===== src/rtl/irq_pending_latch_pkg.sv =====
// Shared definitions for the interrupt pending latch: line count, index width
// and the handshake FSM state encoding.
package irq_pending_latch_pkg;

    localparam int NUM_LINES = 4;
    localparam int IDX_W     = 2;

    typedef enum logic [1:0] {
        ST_IDLE  = 2'd0,
        ST_OFFER = 2'd1,
        ST_GAP   = 2'd2
    } state_t;

    function automatic logic [NUM_LINES-1:0] onehot(input logic [IDX_W-1:0] idx);
        return NUM_LINES'(1) << idx;
    endfunction

endpackage


===== src/rtl/req_sync_edge.sv =====
// Per-line request synchroniser with an edge (or level) detector on the
// synchronised value.
module req_sync_edge #(
    parameter int SYNC_STAGES = 2,
    parameter bit EDGE_MODE   = 1'b1
) (
    input  logic clk,
    input  logic rst_n,
    input  logic raw,
    output logic hit
);

    logic [SYNC_STAGES-1:0] chain;
    logic                   prev;

    always_ff @(posedge clk or negedge rst_n) begin
        if (!rst_n) begin
            chain <= '0;
            prev  <= 1'b0;
        end else begin
            chain <= {chain[SYNC_STAGES-2:0], raw};
            prev  <= chain[SYNC_STAGES-1];
        end
    end

    assign hit = EDGE_MODE ? (chain[SYNC_STAGES-1] & ~prev) : chain[SYNC_STAGES-1];

endmodule


===== src/rtl/irq_pending_latch.sv =====
// Request stage ahead of the priority encoder: sticky pending/overflow bits
// per line and a valid/ready offer of the encoder's winning index.
module irq_pending_latch
    import irq_pending_latch_pkg::*;
#(
    parameter int SYNC_STAGES = 2,
    parameter bit EDGE_MODE   = 1'b1
) (
    input  logic                 clk,
    input  logic                 rst_n,
    input  logic [NUM_LINES-1:0] req_raw,
    input  logic [NUM_LINES-1:0] mask,
    output logic                 D3,
    output logic                 D2,
    output logic                 D1,
    output logic                 D0,
    input  logic [IDX_W-1:0]     enc_y,
    input  logic                 enc_v,
    output logic                 irq_valid,
    output logic [IDX_W-1:0]     irq_idx,
    input  logic                 irq_ready,
    output logic [NUM_LINES-1:0] ovf,
    input  logic [NUM_LINES-1:0] ovf_clr
);

    logic [NUM_LINES-1:0] hit;
    logic [NUM_LINES-1:0] pend;
    logic [NUM_LINES-1:0] clear;
    logic                 accept;
    state_t               state;
    state_t               state_nxt;
    logic                 valid_nxt;
    logic [IDX_W-1:0]     idx_nxt;

    for (genvar i = 0; i < NUM_LINES; i++) begin : g_line
        req_sync_edge #(
            .SYNC_STAGES (SYNC_STAGES),
            .EDGE_MODE   (EDGE_MODE)
        ) u_sync (
            .clk   (clk),
            .rst_n (rst_n),
            .raw   (req_raw[i]),
            .hit   (hit[i])
        );
    end

    assign accept = irq_valid & irq_ready;
    assign clear  = accept ? onehot(irq_idx) : '0;

    // A fresh edge beats the accept-clear, and then counts as a new request rather than an overflow.
    always_ff @(posedge clk or negedge rst_n) begin
        if (!rst_n) begin
            pend <= '0;
            ovf  <= '0;
        end else begin
            pend <= hit | (pend & ~clear);
            ovf  <= (hit & pend & ~clear) | (ovf & ~ovf_clr);
        end
    end

    assign {D3, D2, D1, D0} = pend & mask;

    always_ff @(posedge clk or negedge rst_n) begin
        if (!rst_n) begin
            state     <= ST_IDLE;
            irq_valid <= 1'b0;
            irq_idx   <= '0;
        end else begin
            state     <= state_nxt;
            irq_valid <= valid_nxt;
            irq_idx   <= idx_nxt;
        end
    end

    always_comb begin
        state_nxt = state;
        case (state)
            ST_IDLE:  if (enc_v)  state_nxt = ST_OFFER;
            ST_OFFER: if (accept) state_nxt = ST_GAP;
            ST_GAP:   state_nxt = ST_IDLE;
            default:  state_nxt = ST_IDLE;
        endcase
    end

    // The index is frozen once captured, so later pending or mask changes cannot preempt an offer.
    always_comb begin
        valid_nxt = (state == ST_OFFER) && !accept;
        idx_nxt   = irq_idx;
        if (state == ST_IDLE && enc_v) idx_nxt = enc_y;
    end

endmodule

===== config.mk =====
export PLATFORM = ihp-sg13g2
export DESIGN_NAME = irq_pending_latch
export DESIGN_NICKNAME = d
export VERILOG_FILES = /design/src/rtl/irq_pending_latch_pkg.sv /design/src/rtl/req_sync_edge.sv /design/src/rtl/irq_pending_latch.sv
export SDC_FILE = /design/constraint.sdc
export NUM_CORES = 1
export LEC_CHECK = 0
export BUFFER_PORTS_ARGS = -buffer_cell sg13g2_buf_2
export CORE_UTILIZATION = 23
export DETAILED_ROUTE_END_ITERATION = 16
export HOLD_SLACK_MARGIN = 0.06
export PLACE_DENSITY_LB_ADDON = 0.3
export SKIP_LAST_GASP = 1
export SYNTH_ARGS = -nofsm -noshare
export SYNTH_HDL_FRONTEND = slang
export SYNTH_SLANG_ARGS = --single-unit

===== constraint.sdc =====
create_clock -name clk -period 0.8 [get_ports clk]
set_clock_uncertainty 0.05 [all_clocks]
set_input_delay 0.08 -clock clk [delete_from_list [all_inputs] [get_ports clk]]
set_output_delay 0.08 -clock clk [all_outputs]
set_load 0.02 [all_outputs]

=== Word level (Yosys, flattened, before mapping) ===
Cells that the tools add are included.

* Reduce and logical (&&, ||, !) cells: 5
* Bitwise operators: 18
* Eq/ne operators: 3
* Muxes and demuxes: 4
* Shift-type cells: 1

{| class="wikitable"
|+ Operators with widths
! operator !! number
|-
| bitwise AND 4 bit || 5
|-
| NOT 4 bit || 2
|-
| bitwise OR 4 bit || 2
|-
| bitwise AND 1 bit || 5
|-
| two-way mux 2 bit || 2
|-
| two-way mux 4 bit || 1
|-
| != test 2 bit, second input constant || 2
|-
| NOT 1 bit || 4
|-
| one-hot mux 2 bit (2 select lines) || 1
|-
| left shift 1 x 2 -> 4 bit, first input constant || 1
|-
| == test 2 x 1 -> 1 bit, second input constant || 1
|-
| logical AND 1 bit || 2
|-
| logical NOT 2 bit || 1
|-
| AND reduction 2 bit || 1
|-
| logical NOT 1 bit || 1
|}

* Logic and storage cells: 44
* Output and inout port bits: 11
* Register bits: 25
* Input bits: 18

=== Logic depth before layout (Yosys ltp) ===
Gate-level depths: netlist of the first run.

* Word-level depth: 5
* Mapped depth: 3
* Mapped depth without buffers: 3

=== Hierarchy ===
A second synthesis of the first run with hierarchy kept.

* Cell total of the unflattened synthesis: 66
* Area, all modules: 1,627.5 um^2

{| class="wikitable"
|+ Modules (own cells, without submodules)
! module !! area each (um^2) !! times used !! sequential area each (um^2) !! cells an instance
|-
| irq_pending_latch || 988.8 || 1 || 636.9 || 50
|-
| req_sync_edge || 159.7 || 4 || 147.0 || 4
|}

=== Worst setup path after synthesis of the first run ===
Ideal clock, no wire load.

* Path type: reg-to-reg
* From: reg irq_valid
* To: reg ovf[2]
* Path slack: 0.085 ns
* Setup time: 0.122 ns
* Stages on the path, launching flop included: 4
* Data required time: 0.628 ns
* Data arrival time: 0.543 ns
* Cell sequence: dfrbpq_1 -> nand3_1 -> o21ai_1 -> o21ai_1

* Longest elaborated chain between the ends: 5

{| class="wikitable"
|+ RTL lines
! element !! RTL line !! source
|-
| start, declared || irq_pending_latch.sv:19 || <nowiki>output logic irq_valid,</nowiki>
|-
| start signal, assigned || irq_pending_latch.sv:70 || <nowiki>irq_valid <= valid_nxt;</nowiki>
|-
| bitwise AND 1 bit || irq_pending_latch.sv:47 || <nowiki>assign accept = irq_valid & irq_ready;</nowiki>
|-
| two-way mux 4 bit || irq_pending_latch.sv:48 || <nowiki>assign clear = accept ? onehot(irq_idx) : '0;</nowiki>
|-
| NOT 4 bit || irq_pending_latch.sv:57 || <nowiki>ovf <= (hit & pend & ~clear) | (ovf & ~ovf_clr);</nowiki>
|-
| bitwise AND 4 bit || irq_pending_latch.sv:57 ||
|-
| bitwise OR 4 bit || irq_pending_latch.sv:57 ||
|-
| end signal, assigned || irq_pending_latch.sv:57 ||
|-
| end, declared || irq_pending_latch.sv:22 || <nowiki>output logic [NUM_LINES-1:0] ovf,</nowiki>
|}

Every way passes these cells.
A chain may end at the register's enable or synchronous reset.

=== Final worst setup path of the first run ===
* From: reg irq_idx[1]
* To: reg ovf[2]

* Longest elaborated chain between the ends: 5

{| class="wikitable"
|+ RTL lines
! element !! RTL line !! source
|-
| start, declared || irq_pending_latch.sv:20 || <nowiki>output logic [IDX_W-1:0] irq_idx,</nowiki>
|-
| start signal, assigned || irq_pending_latch.sv:71 || <nowiki>irq_idx <= idx_nxt;</nowiki>
|-
| left shift 1 x 2 -> 4 bit || irq_pending_latch_pkg.sv:15 || <nowiki>return NUM_LINES'(1) << idx;</nowiki>
|-
| two-way mux 4 bit || irq_pending_latch.sv:48 ||
|-
| NOT 4 bit || irq_pending_latch.sv:57 ||
|-
| bitwise AND 4 bit || irq_pending_latch.sv:57 ||
|-
| bitwise OR 4 bit || irq_pending_latch.sv:57 ||
|}

Every way passes these cells.

==> qor.log, run 1 <==
INFO  run_status     status=complete, no violations
INFO  final_layout   commonest_cells_after_routing_fill_and_taps_aside=buf_2, dfrbpq_1, dlygate4sd3_1
INFO  synth          synthTopCellsByArea=dfrbpq_1, nand2b_1, o21ai_1
INFO  setup_path     cp-start-kind=register
INFO  floorplan      design.portCount=29
INFO  timing         drv_fanout=0
INFO  power          seq_power_share=66.1%
INFO  floorplan      die-area=13800um2
INFO  setup_path     worstPathArrival=0.77ns
INFO  synth          synth-seq-cells=25
INFO  hold_path      min-delay-path-class=in -> reg
INFO  timing         finalSetupViolCount=0
INFO  synth          synth.yosys.seq_area_share=77.9%
INFO  power          pwr-share-clk=15.6%
INFO  cts            tritoncts=built
INFO  cts            cts.reportedPaths.clkPinSlew=0.05ns
INFO  routing        detail_route.vias_per_cell=4.88
INFO  synth          cell_area_after_technology_mapping=1570um2
INFO  timing         max_clock_freq=1330MHz
INFO  global_routing wire_length_of_the_first_global_routing_pass=4050um
INFO  timing         rsz0062_at_grt=false
INFO  routing        detail_route.first_pass.iterations=4
INFO  setup_path     worstSetupEndpointType=register
INFO  global_routing pin_count_of_the_biggest_net_entering_global_routing=9
INFO  power          lkg_pwr=287nW
INFO  synth          yosys.area.top_type=dfrbpq_1
INFO  cts            htree_num_levels=2
INFO  routing        antenna_violating_nets_post_route=0
INFO  power          power.switching_fraction=20.8%
INFO  floorplan      die-width=118um
INFO  job            drv_cap=0
INFO  final_layout   nets=129
INFO  setup_path     worst_ep_required_time=0.82ns
INFO  cts            clk_path_buf_depth=2
INFO  power          total_power=3.19mW
INFO  routing        drc_errors=0
INFO  power          power.density_cell_area=1500nW/um2
INFO  power          irDropWorstVdd=5.95mV
INFO  floorplan      initial_utilization=24.1%
INFO  global_routing globalRouteTotalUtil=2.85%
INFO  synth          cells_after_synth=62
INFO  placed_design  post-dp-hpwl=2080um
INFO  floorplan      row_count=21
INFO  placed_design  finalWeightedCongestion=0.455
INFO  floorplan      tapcell.inserted=0
INFO  final_layout   antennaDiodeCount=0
INFO  power          comb_power_share=18.2%
INFO  timing         finalHoldViolCount=0
INFO  routing        routed_wl=2710um
INFO  setup_path     worst-setup-path-type=reg -> reg
INFO  cts            cts_root_buf=buf_4
INFO  routing        routed-wl-metal4=5um
INFO  routing        metal3RoutedLength=1290um
INFO  cts            post-cts-setup-buffer-count=0
INFO  timing         finalCritPeriodShare=94.0%
INFO  timing         tightestPinTransition=0.137ns
INFO  final_layout   layout.cells.most_common=buf_2
INFO  routing        wl_per_cell=24.2um
INFO  cts            cts_num_sinks=25
INFO  final_layout   drive_above_1_share=33.9%
INFO  global_routing gr-total-overflow=0
INFO  timing         setup-tns-final=0ns
INFO  synth          synthesis.area_per_instance=25.3um2
INFO  placed_design  port_buffers=28
INFO  floorplan      die_h=118um
INFO  synth          yosysWarningCount=1
INFO  routing        metal2_wl=1410um
INFO  routing        dr_total_vias=546
INFO  synth          nets_in_the_synthesized_netlist=80
INFO  power          power.switching=0.665mW
INFO  timing         worst_slew_margin_rel=94.5%
INFO  synth          yosys.cell_types.count=13
INFO  cts            clkLatencyLatePin=0.19ns
INFO  setup_path     crit_fanout=5
INFO  routing        dr.first_iter.drc_count=11
INFO  floorplan      coreArea=6520um2
INFO  timing         slew_viol_final=0
INFO  timing         period_needed=0.752ns
INFO  cts            hold_buffers=11
INFO  final_layout   area_delta_synth_final=35.0%
INFO  cts            cts_inserted_buffers=5
INFO  global_routing antenna_found_initial=0
INFO  global_routing grt_pass1_vias=603
INFO  power          p_int=2.53mW
INFO  synth          post-synth-top-area-fraction=77.9%
cell type report:
type,count,area [um2]
timing repair buffer,42,461
clock inverter,3,16.3
fill,429,4390
clock buffer,5,72.6
sequential,25,1220
inverter,2,10.9
multi-input combinational,35,336
worst max-delay path, cell delays in order, from the launching register on:
cell	delay (ns)
dfrbpq_1	0.23
nand3_1	0.12
o21ai_1	0.15
o21ai_1	0.09
what timing repair did:
item	4_1_cts	5_1_grt
gates resized for setup	0	0
hold endpoints to repair	13	1
setup endpoints to repair	0	0
synth_stat cells:
cell,instances
nand2b_1,10
and2_1,4
dfrbpq_1,25
inv_1,2
nor2_1,1
nor2b_1,1
or2_1,2
mux2_1,2
o21ai_1,8
nor3_2,1
nand3_1,1
nand2_1,4
nand2_2,1
metrics by stage:
| stage | utilization [%] | instance area (um2) | worst slack [ns] | instances | hold WS, ns |
|---|---|---|---|---|---|
| after CTS | 32.6 | 2120 | 0.0410 | 112 | 0.0372 |
| final | 32.6 | 2120 | 0.0478 | 112 | 0.0486 |
| after global routing | 32.6 | 2120 | 0.00294 | 112 | 0.0374 |
| after detailed placement | 28.4 | 1850 | 0.0735 | 93 | 0.121 |
| after global placement | 28.4 | 1850 | 0.0880 | 93 | 0.121 |
| after floorplan | - | 1570 | 0.0852 | 62 | 0.0622 |
final timing paths:
kind / to / startpoint / slack (ns) / depth (start not counted)
setup / recovery: ovf[2]$_DFF_PN0_ / irq_idx[1]$_DFFE_PN0P_ / 0.05 / 3
hold / removal: state[1]$_DFFE_PN0P_ / irq_ready / 0.05 / 3
setup reg to reg: ovf[2]$_DFF_PN0_ / irq_idx[1]$_DFFE_PN0P_ / 0.05 / 3
hold reg to reg: g_line[0].u_sync.chain[1]$_DFF_PN0_ / g_line[0].u_sync.chain[0]$_DFF_PN0_ / 0.15 / 0
max in group asynchronous: pend[0]$_DFF_PN0_ / rst_n / 0.10 / 3
min in group asynchronous: irq_valid$_DFF_PN0_ / rst_n / 0.41 / 2
per-layer routing:
metal	global-route usage, %	vias to the layer above	part of all wire (%)
Metal5	0	-	0
Metal4	0	0	0.18
Metal3	4.95	2	48
Metal2	6.65	219	52
Metal1	-	325	-
cell families after synthesis:
group | Yosys count | synth area share [%]
AO/OA/AOI/OAI | 8 | 4.62
multiplexers | 2 | 2.31
flip-flops | 25 | 77.9
AND/OR/NAND/NOR | 25 | 14.4
buffers and inverters | 2 | 0.693
flip-flops by register name, indices dropped and copies added (netlist names):
name and count:
g_line.u_sync.chain 8, g_line.u_sync.prev 4, irq_idx 2, irq_valid 1, ovf 4, pend 4
state 2
power by group through the flow:
stage	clock network [mW]	registers [mW]	logic, mW
after floorplan	0	2.18	0.256
after global placement	0	2.12	0.551
final	0.499	2.11	0.582
after global routing	0.567	2.13	0.637
after detailed placement	0	2.13	0.553
after CTS	0.519	2.11	0.591
Power figures use the tool's default switching activity.
==> run 2: changes to the inputs <==
--- a/config.mk
+++ b/config.mk
@@ -6,6 +6,7 @@
 export NUM_CORES = 1
 export LEC_CHECK = 0
 export BUFFER_PORTS_ARGS = -buffer_cell sg13g2_buf_2
+export CORE_MARGIN = 35
 export CORE_UTILIZATION = 23
 export DETAILED_ROUTE_END_ITERATION = 16
 export HOLD_SLACK_MARGIN = 0.06
==> constraint.sdc (replaced) <==
create_clock -name clk -period 0.8 [get_ports clk]
set_clock_uncertainty 0.05 [all_clocks]
set_input_delay 0.04 -clock clk [delete_from_list [all_inputs] [get_ports clk]]
set_output_delay 0.04 -clock clk [all_outputs]
set_load 0.02 [all_outputs]
==> qor.log, run 2 (synthesis results as in run 1) <==
INFO  routing        metal2_wl=1490um [was 1410 um]
INFO  cts            cts.reportedPaths.clkPinSlew=0.05ns [about the same]
INFO  power          seq_power_share=66.0% [was 66.1%]
INFO  hold_path      min-delay-path-class=in -> reg [unchanged]
INFO  timing         max_clock_freq=1320MHz [was 1330 MHz]
INFO  setup_path     rr_startpoint=irq_idx[1]$_DFFE_PN0P_ [unchanged]
INFO  global_routing globalRouteTotalUtil=1.83% [was 2.85%]
INFO  routing        metal3RoutedLength=1580um [was 1290 um]
INFO  cts            cts_inserted_buffers=5 [unchanged]
INFO  final_layout   largest_register_ff_count=8 [unchanged]
INFO  floorplan      design.portCount=29 [unchanged]
INFO  global_routing pin_count_of_the_biggest_net_entering_global_routing=9 [unchanged]
INFO  final_layout   commonest_cells_after_routing_fill_and_taps_aside=buf_2, dfrbpq_1, dlygate4sd3_1 [unchanged]
INFO  timing         finalHoldViolCount=0 [unchanged]
INFO  routing        routed-wl-metal4=0um [was 5 um]
INFO  timing         rsz0062_at_grt=false [unchanged]
INFO  hold_path      launch_point_of_the_worst_hold_path=enc_v [was irq_ready]
INFO  timing         finalCritPeriodShare=94.7% [was 94.0%]
INFO  setup_path     cp-start-kind=primary input [was register]
INFO  job            drv_cap=0 [unchanged]
INFO  cts            tritoncts=built [unchanged]
INFO  timing         slew_viol_final=0 [unchanged]
INFO  final_layout   drive_above_1_share=33.6% [was 33.9%]
INFO  floorplan      coreArea=6550um2 [was 6520 um2]
INFO  timing         setup-tns-final=0ns [unchanged]
INFO  setup_path     critical_path.startpoint=irq_ready [was irq_idx[1]$_DFFE_PN0P_]
INFO  cts            cts_root_buf=buf_4 [unchanged]
INFO  routing        wl_per_cell=27.2um [was 24.2 um]
INFO  routing        dr.first_iter.drc_count=8 [was 11]
INFO  routing        routed_wl=3070um [was 2710 um]
INFO  placed_design  finalWeightedCongestion=0.571 [was 0.455]
INFO  floorplan      die_h=153um [was 118 um]
INFO  floorplan      die-area=23300um2 [was 13800 um2]
INFO  final_layout   antennaDiodeCount=0 [unchanged]
INFO  routing        drc_errors=0 [unchanged]
INFO  setup_path     worstSetupEndpointType=register [unchanged]
INFO  setup_path     worstPathArrival=0.78ns [was 0.77 ns]
INFO  power          lkg_pwr=288nW [was 287 nW]
INFO  placed_design  post-dp-hpwl=2440um [was 2080 um]
INFO  timing         tightestPinTransition=0.148ns [was 0.137 ns]
INFO  timing         drv_fanout=0 [unchanged]
INFO  floorplan      row_count=21 [unchanged]
INFO  cts            clkLatencyLatePin=0.19ns [about the same]
INFO  routing        antenna_violating_nets_post_route=0 [unchanged]
INFO  routing        dr_total_vias=584 [was 546]
INFO  routing        detail_route.vias_per_cell=5.17 [was 4.88]
INFO  run_status     status=complete, no violations [unchanged]
INFO  cts            htree_num_levels=2 [unchanged]
INFO  setup_path     worst-setup-path-type=in -> reg [was reg -> reg]
INFO  final_layout   layout.cells.most_common=buf_2 [unchanged]
INFO  cts            cts_num_sinks=25 [unchanged]
INFO  power          power.switching=0.671mW [was 0.665 mW]
INFO  placed_design  post-place-ws=0.0678ns [was 0.0735 ns]
INFO  power          comb_power_share=18.2% [about the same]
INFO  placed_design  port_buffers=28 [unchanged]
INFO  global_routing wire_length_of_the_first_global_routing_pass=4440um [was 4050 um]
INFO  timing         period_needed=0.757ns [was 0.752 ns]
INFO  final_layout   most_flops_register=g_line.u_sync.chain [unchanged]
INFO  timing         finalSetupViolCount=0 [unchanged]
INFO  floorplan      tapcell.inserted=0 [unchanged]
INFO  power          irDropWorstVdd=5.19mV [was 5.95 mV]
INFO  final_layout   area_delta_synth_final=36.0% [was 35.0%]
INFO  power          pwr-share-clk=15.7% [was 15.6%]
INFO  final_layout   nets=130 [was 129]
INFO  cts            clk_path_buf_depth=2 [unchanged]
INFO  global_routing antenna_found_initial=0 [unchanged]
INFO  global_routing gr-total-overflow=0 [unchanged]
INFO  routing        detail_route.first_pass.iterations=2 [was 4]
INFO  timing         worst_slew_margin_rel=94.1% [was 94.5%]
INFO  power          power.density_cell_area=1500nW/um2 [about the same]
INFO  power          p_int=2.53mW [about the same]
INFO  setup_path     worst_ep_required_time=0.83ns [was 0.82 ns]
INFO  global_routing grt_pass1_vias=614 [was 603]
INFO  power          power.switching_fraction=20.9% [was 20.8%]
INFO  setup_path     crit_fanout=4 [was 5]
INFO  floorplan      die-width=153um [was 118 um]
INFO  timing         fin_ws=0.0428ns [was 0.0478 ns]
INFO  floorplan      initial_utilization=24.0% [was 24.1%]
## run 2: cell types whose count changed in the layout (fill, tap and decap cells not counted), sizes merged
cell / previous run / this run
dlygate4sd3: 11 / 12
## run 2: cell type report
class                   instances  area [um2]
fillers                       436        4420
flip-flops and latches         25        1230
repair buffers                 43         475
multi-input cells              35         336
clock buffers                   5        72.6
clock inverters                 3        16.3
inverters                       2        10.9
## run 2: repair_timing
action,in CTS,in global routing
hold buffers,12,0
setup buffers,0,0
setup endpoints to repair,0,2
endpoints found under the hold margin,17,0
resized for setup,0,1
## run 2: critical path: stages
cell and delay, ns:
buf_2 0.06, dlygate4sd3_1 0.38, nand2_2 0.08, o21ai_1 0.15
nand2_1 0.07
## run 2: metal layers
| metal | share of wire [%] | global-route usage (%) | vias to the layer above |
|---|---|---|---|
| Metal1 | - | - | 325 |
| Metal2 | 49 | 3.80 | 259 |
| Metal3 | 51 | 3.51 | 0 |
| Metal4 | 0 | 0 | 0 |
| Metal5 | 0 | 0 | - |
## run 2: per-stage QoR
| stage | hold WS, ns | power [mW] | instances | utilization [%] | cell area [um2] |
|---|---|---|---|---|---|
| finish | 0.0690 | 3.20 | 113 | 32.6 | 2140 |
| global route | 0.0741 | 3.34 | 113 | 32.6 | 2140 |
| CTS | 0.0653 | 3.24 | 113 | 32.6 | 2140 |
| detailed placement | 0.0820 | 2.70 | 93 | 28.2 | 1850 |
| global placement | 0.0830 | 2.69 | 93 | 28.2 | 1850 |
| floorplan | 0.0222 | 2.43 | 62 | - | 1570 |
## run 2: power groups by stage
stage	Clock, mW	Combinational, mW	Sequential, mW
2_1_floorplan	0	0.256	2.18
3_3_place_gp	0	0.569	2.12
3_5_place_dp	0	0.560	2.14
4_1_cts	0.520	0.603	2.12
5_1_grt	0.558	0.644	2.14
6_report	0.505	0.584	2.12
## run 2: path summary, 6_finish.rpt
check,depth (start not counted),slack [ns],to
max in group asynchronous,3,0.09,g_line[2].u_sync.chain[1]$_DFF_PN0_
min in group asynchronous,2,0.42,irq_idx[0]$_DFFE_PN0P_
worst min register to register,0,0.15,g_line[1].u_sync.chain[1]$_DFF_PN0_
worst max register to register,3,0.05,ovf[2]$_DFF_PN0_
worst min-delay path,4,0.07,state[0]$_DFFE_PN0P_
worst max-delay path,5,0.04,pend[0]$_DFF_PN0_
==> run 3: changes to the inputs <==
--- a/config.mk
+++ b/config.mk
@@ -6,6 +6,8 @@
 export NUM_CORES = 1
 export LEC_CHECK = 0
 export BUFFER_PORTS_ARGS = -buffer_cell sg13g2_buf_2
+export CELL_PAD_IN_SITES_DETAIL_PLACEMENT = 0
+export CELL_PAD_IN_SITES_GLOBAL_PLACEMENT = 1
 export CORE_MARGIN = 35
 export CORE_UTILIZATION = 23
 export DETAILED_ROUTE_END_ITERATION = 16
==> qor.log, run 3 (synthesis results as in run 1) <==
INFO  global_routing antenna_found_initial=0 [unchanged]
INFO  floorplan      design.portCount=29 [unchanged]
INFO  power          power.switching_fraction=21.4% [was 20.9%]
INFO  setup_path     crit_path_cell_trace=dlygate4sd3_1, nand3_1, o21ai_1, o21ai_1 [was buf_2, dlygate4sd3_1, nand2_2, o21ai_1, nand2_1]
INFO  final_layout   antennaDiodeCount=0 [unchanged]
INFO  setup_path     worst-setup-path-type=in -> reg [unchanged]
INFO  setup_path     cp-start-kind=primary input [unchanged]
INFO  setup_path     crit_fanout=2 [was 4]
INFO  setup_path     reg2reg_setup_slack=0.07ns [was 0.05 ns]
INFO  routing        routed_wl=3240um [was 3070 um]
INFO  hold_path      min-delay-path-class=in -> reg [unchanged]
INFO  setup_path     worst_path_dominant_cell_family=buffers and inverters [unchanged]
INFO  timing         fin_ws=0.0476ns [was 0.0428 ns]
INFO  timing         worst_slew_margin_rel=94.8% [was 94.1%]
INFO  cts            clk_path_buf_depth=2 [unchanged]
INFO  timing         hold_ws=0.0760ns [was 0.0690 ns]
INFO  power          pwr-share-clk=15.9% [was 15.7%]
INFO  power          irDropWorstVdd=6.78mV [was 5.19 mV]
INFO  timing         rsz0062_at_grt=false [unchanged]
INFO  timing         tightestPinTransition=0.131ns [was 0.148 ns]
INFO  timing         drv_fanout=0 [unchanged]
INFO  placed_design  postPlaceCellArea=1870um2 [was 1850 um2]
INFO  setup_path     critical_path.n_buffers_inverters=1 [was 2]
INFO  floorplan      tapcell.inserted=0 [unchanged]
INFO  run_status     status=complete, no violations [unchanged]
INFO  routing        detail_route.vias_per_cell=5.11 [was 5.17]
INFO  cts            htree_num_levels=2 [unchanged]
INFO  power          comb_power_share=19.0% [was 18.2%]
INFO  placed_design  placed_cells_incl_taps=95 [was 93]
INFO  setup_path     critical_path.max_stage_delay=0.38ns [about the same]
INFO  timing         slew_viol_final=0 [unchanged]
INFO  power          lkg_pwr=288nW [about the same]
INFO  routing        detail_route.first_pass.iterations=4 [was 2]
INFO  timing         period_needed=0.752ns [was 0.757 ns]
INFO  setup_path     worstSetupEndpointType=register [unchanged]
INFO  floorplan      die-area=23300um2 [unchanged]
INFO  power          seq_power_share=65.1% [was 66.0%]
INFO  global_routing globalRouteTotalUtil=1.98% [was 1.83%]
INFO  cts            cts_repair_resize_count=0 [unchanged]
INFO  cts            cts.reportedPaths.clkPinSlew=0.05ns [about the same]
INFO  cts            cts_num_sinks=25 [unchanged]
INFO  cts            cts_root_buf=buf_4 [unchanged]
INFO  power          power.switching=0.691mW [was 0.671 mW]
INFO  global_routing gr-total-overflow=0 [unchanged]
INFO  final_layout   largest_register_ff_count=8 [unchanged]
INFO  routing        wl_per_cell=28.4um [was 27.2 um]
INFO  floorplan      row_count=21 [unchanged]
INFO  placed_design  finalWeightedCongestion=0.531 [was 0.571]
INFO  setup_path     worst_path_max_delay_cell=dlygate4sd3_1 [unchanged]
INFO  final_layout   commonest_cells_after_routing_fill_and_taps_aside=buf_2, dfrbpq_1, dlygate4sd3_1 [unchanged]
INFO  setup_path     worstPathArrival=0.78ns [about the same]
INFO  floorplan      die_h=153um [unchanged]
INFO  routing        drc_errors=0 [unchanged]
INFO  final_layout   area_delta_synth_final=36.3% [was 36.0%]
INFO  power          p_int=2.54mW [was 2.53 mW]
INFO  routing        dr.first_iter.drc_count=3 [was 8]
INFO  routing        antenna_violating_nets_post_route=0 [unchanged]
INFO  floorplan      coreArea=6550um2 [unchanged]
INFO  placed_design  post-place-ws=0.0852ns [was 0.0678 ns]
INFO  floorplan      die-width=153um [unchanged]
INFO  power          total_power=3.23mW [was 3.20 mW]
INFO  global_routing pin_count_of_the_biggest_net_entering_global_routing=9 [unchanged]
INFO  final_layout   drive_above_1_share=31.6% [was 33.6%]
INFO  floorplan      initial_utilization=24.0% [unchanged]
INFO  global_routing wire_length_of_the_first_global_routing_pass=4720um [was 4440 um]
INFO  final_layout   end_of_flow_core_utilization=32.7% [was 32.6%]
INFO  power          power.density_cell_area=1510nW/um2 [was 1500 nW/um2]
INFO  cts            tritoncts=built [unchanged]
INFO  job            drv_cap=0 [unchanged]
INFO  cts            post-cts-setup-buffer-count=0 [unchanged]
INFO  timing         finalHoldViolCount=0 [unchanged]
INFO  final_layout   fillCellCount=425 [was 436]
INFO  setup_path     critical_path.most_common_cell=o21ai_1
INFO  timing         finalSetupViolCount=0 [unchanged]
INFO  final_layout   most_flops_register=g_line.u_sync.chain [unchanged]
INFO  timing         finalCritPeriodShare=94.0% [was 94.7%]
INFO  placed_design  post-dp-hpwl=2640um [was 2440 um]
INFO  cts            clkLatencyLatePin=0.19ns [about the same]
INFO  final_layout   layout.cells.most_common=buf_2 [unchanged]
INFO  timing         max_clock_freq=1330MHz [was 1320 MHz]
INFO  final_layout   stdcell_count=114 [was 113]
INFO  placed_design  port_buffers=28 [unchanged]
INFO  final_layout   nets=131 [was 130]
INFO  setup_path     worst_ep_required_time=0.83ns [about the same]
INFO  final_layout   layout.cell_area.non_filler=2140um2 [about the same]
INFO  global_routing grt_pass1_vias=659 [was 614]
INFO  cts            cts_inserted_buffers=5 [unchanged]
INFO  timing         setup-tns-final=0ns [unchanged]
INFO  routing        dr_total_vias=582 [was 584]
-- run 3: cell types whose count changed in the layout (fill, tap and decap cells not counted), sizes merged --
cell  change
buf       +1
-- run 3: area by class of cell --
| cell class | count | area (um2) | share of cell area [%] |
|---|---|---|---|
| repair buffers | 44 | 481 | 22.5 |
| multi-input cells | 35 | 336 | 15.7 |
| flip-flops and latches | 25 | 1220 | 57.2 |
| clock inverters | 3 | 16.3 | 0.763 |
| inverters | 2 | 10.9 | 0.508 |
| clock buffers | 5 | 72.6 | 3.39 |
-- run 3: worst paths after layout --
path	startpoint	endpoint	cells after the start
hold / removal	enc_v	state[0]$_DFFE_PN0P_	4
min in group asynchronous	rst_n	pend[0]$_DFF_PN0_	2
setup / recovery	irq_ready	ovf[3]$_DFF_PN0_	4
setup reg to reg	irq_idx[1]$_DFFE_PN0P_	ovf[3]$_DFF_PN0_	3
max in group asynchronous	rst_n	g_line[3].u_sync.chain[1]$_DFF_PN0_	3
hold reg to reg	g_line[0].u_sync.chain[0]$_DFF_PN0_	g_line[0].u_sync.chain[1]$_DFF_PN0_	0
-- run 3: timing repair --
item,in CTS,in global routing
hold endpoints to repair,15,0
hold buffers,12,0
endpoints found under the setup margin,0,4
-- run 3: power by group through the flow --
| stage | registers, mW | logic (mW) | clock network (mW) |
|---|---|---|---|
| final | 2.10 | 0.615 | 0.513 |
| after global routing | 2.12 | 0.683 | 0.572 |
| after CTS | 2.10 | 0.641 | 0.537 |
| after detailed placement | 2.13 | 0.599 | 0 |
| after global placement | 2.12 | 0.591 | 0 |
| after floorplan | 2.18 | 0.256 | 0 |
-- run 3: metal layers --
layer	vias up	GRT usage, %	routed length [um]
Metal1	326	-	-
Metal2	246	4.79	1680
Metal3	10	3.26	1490
Metal4	0	0	69
Metal5	-	0	0
-- run 3: tightest hold or removal path: cells and delay by family --
kind	cells	cell delay, ns
buffers and inverters	2	0.10
AND/OR/NAND/NOR	2	0.15
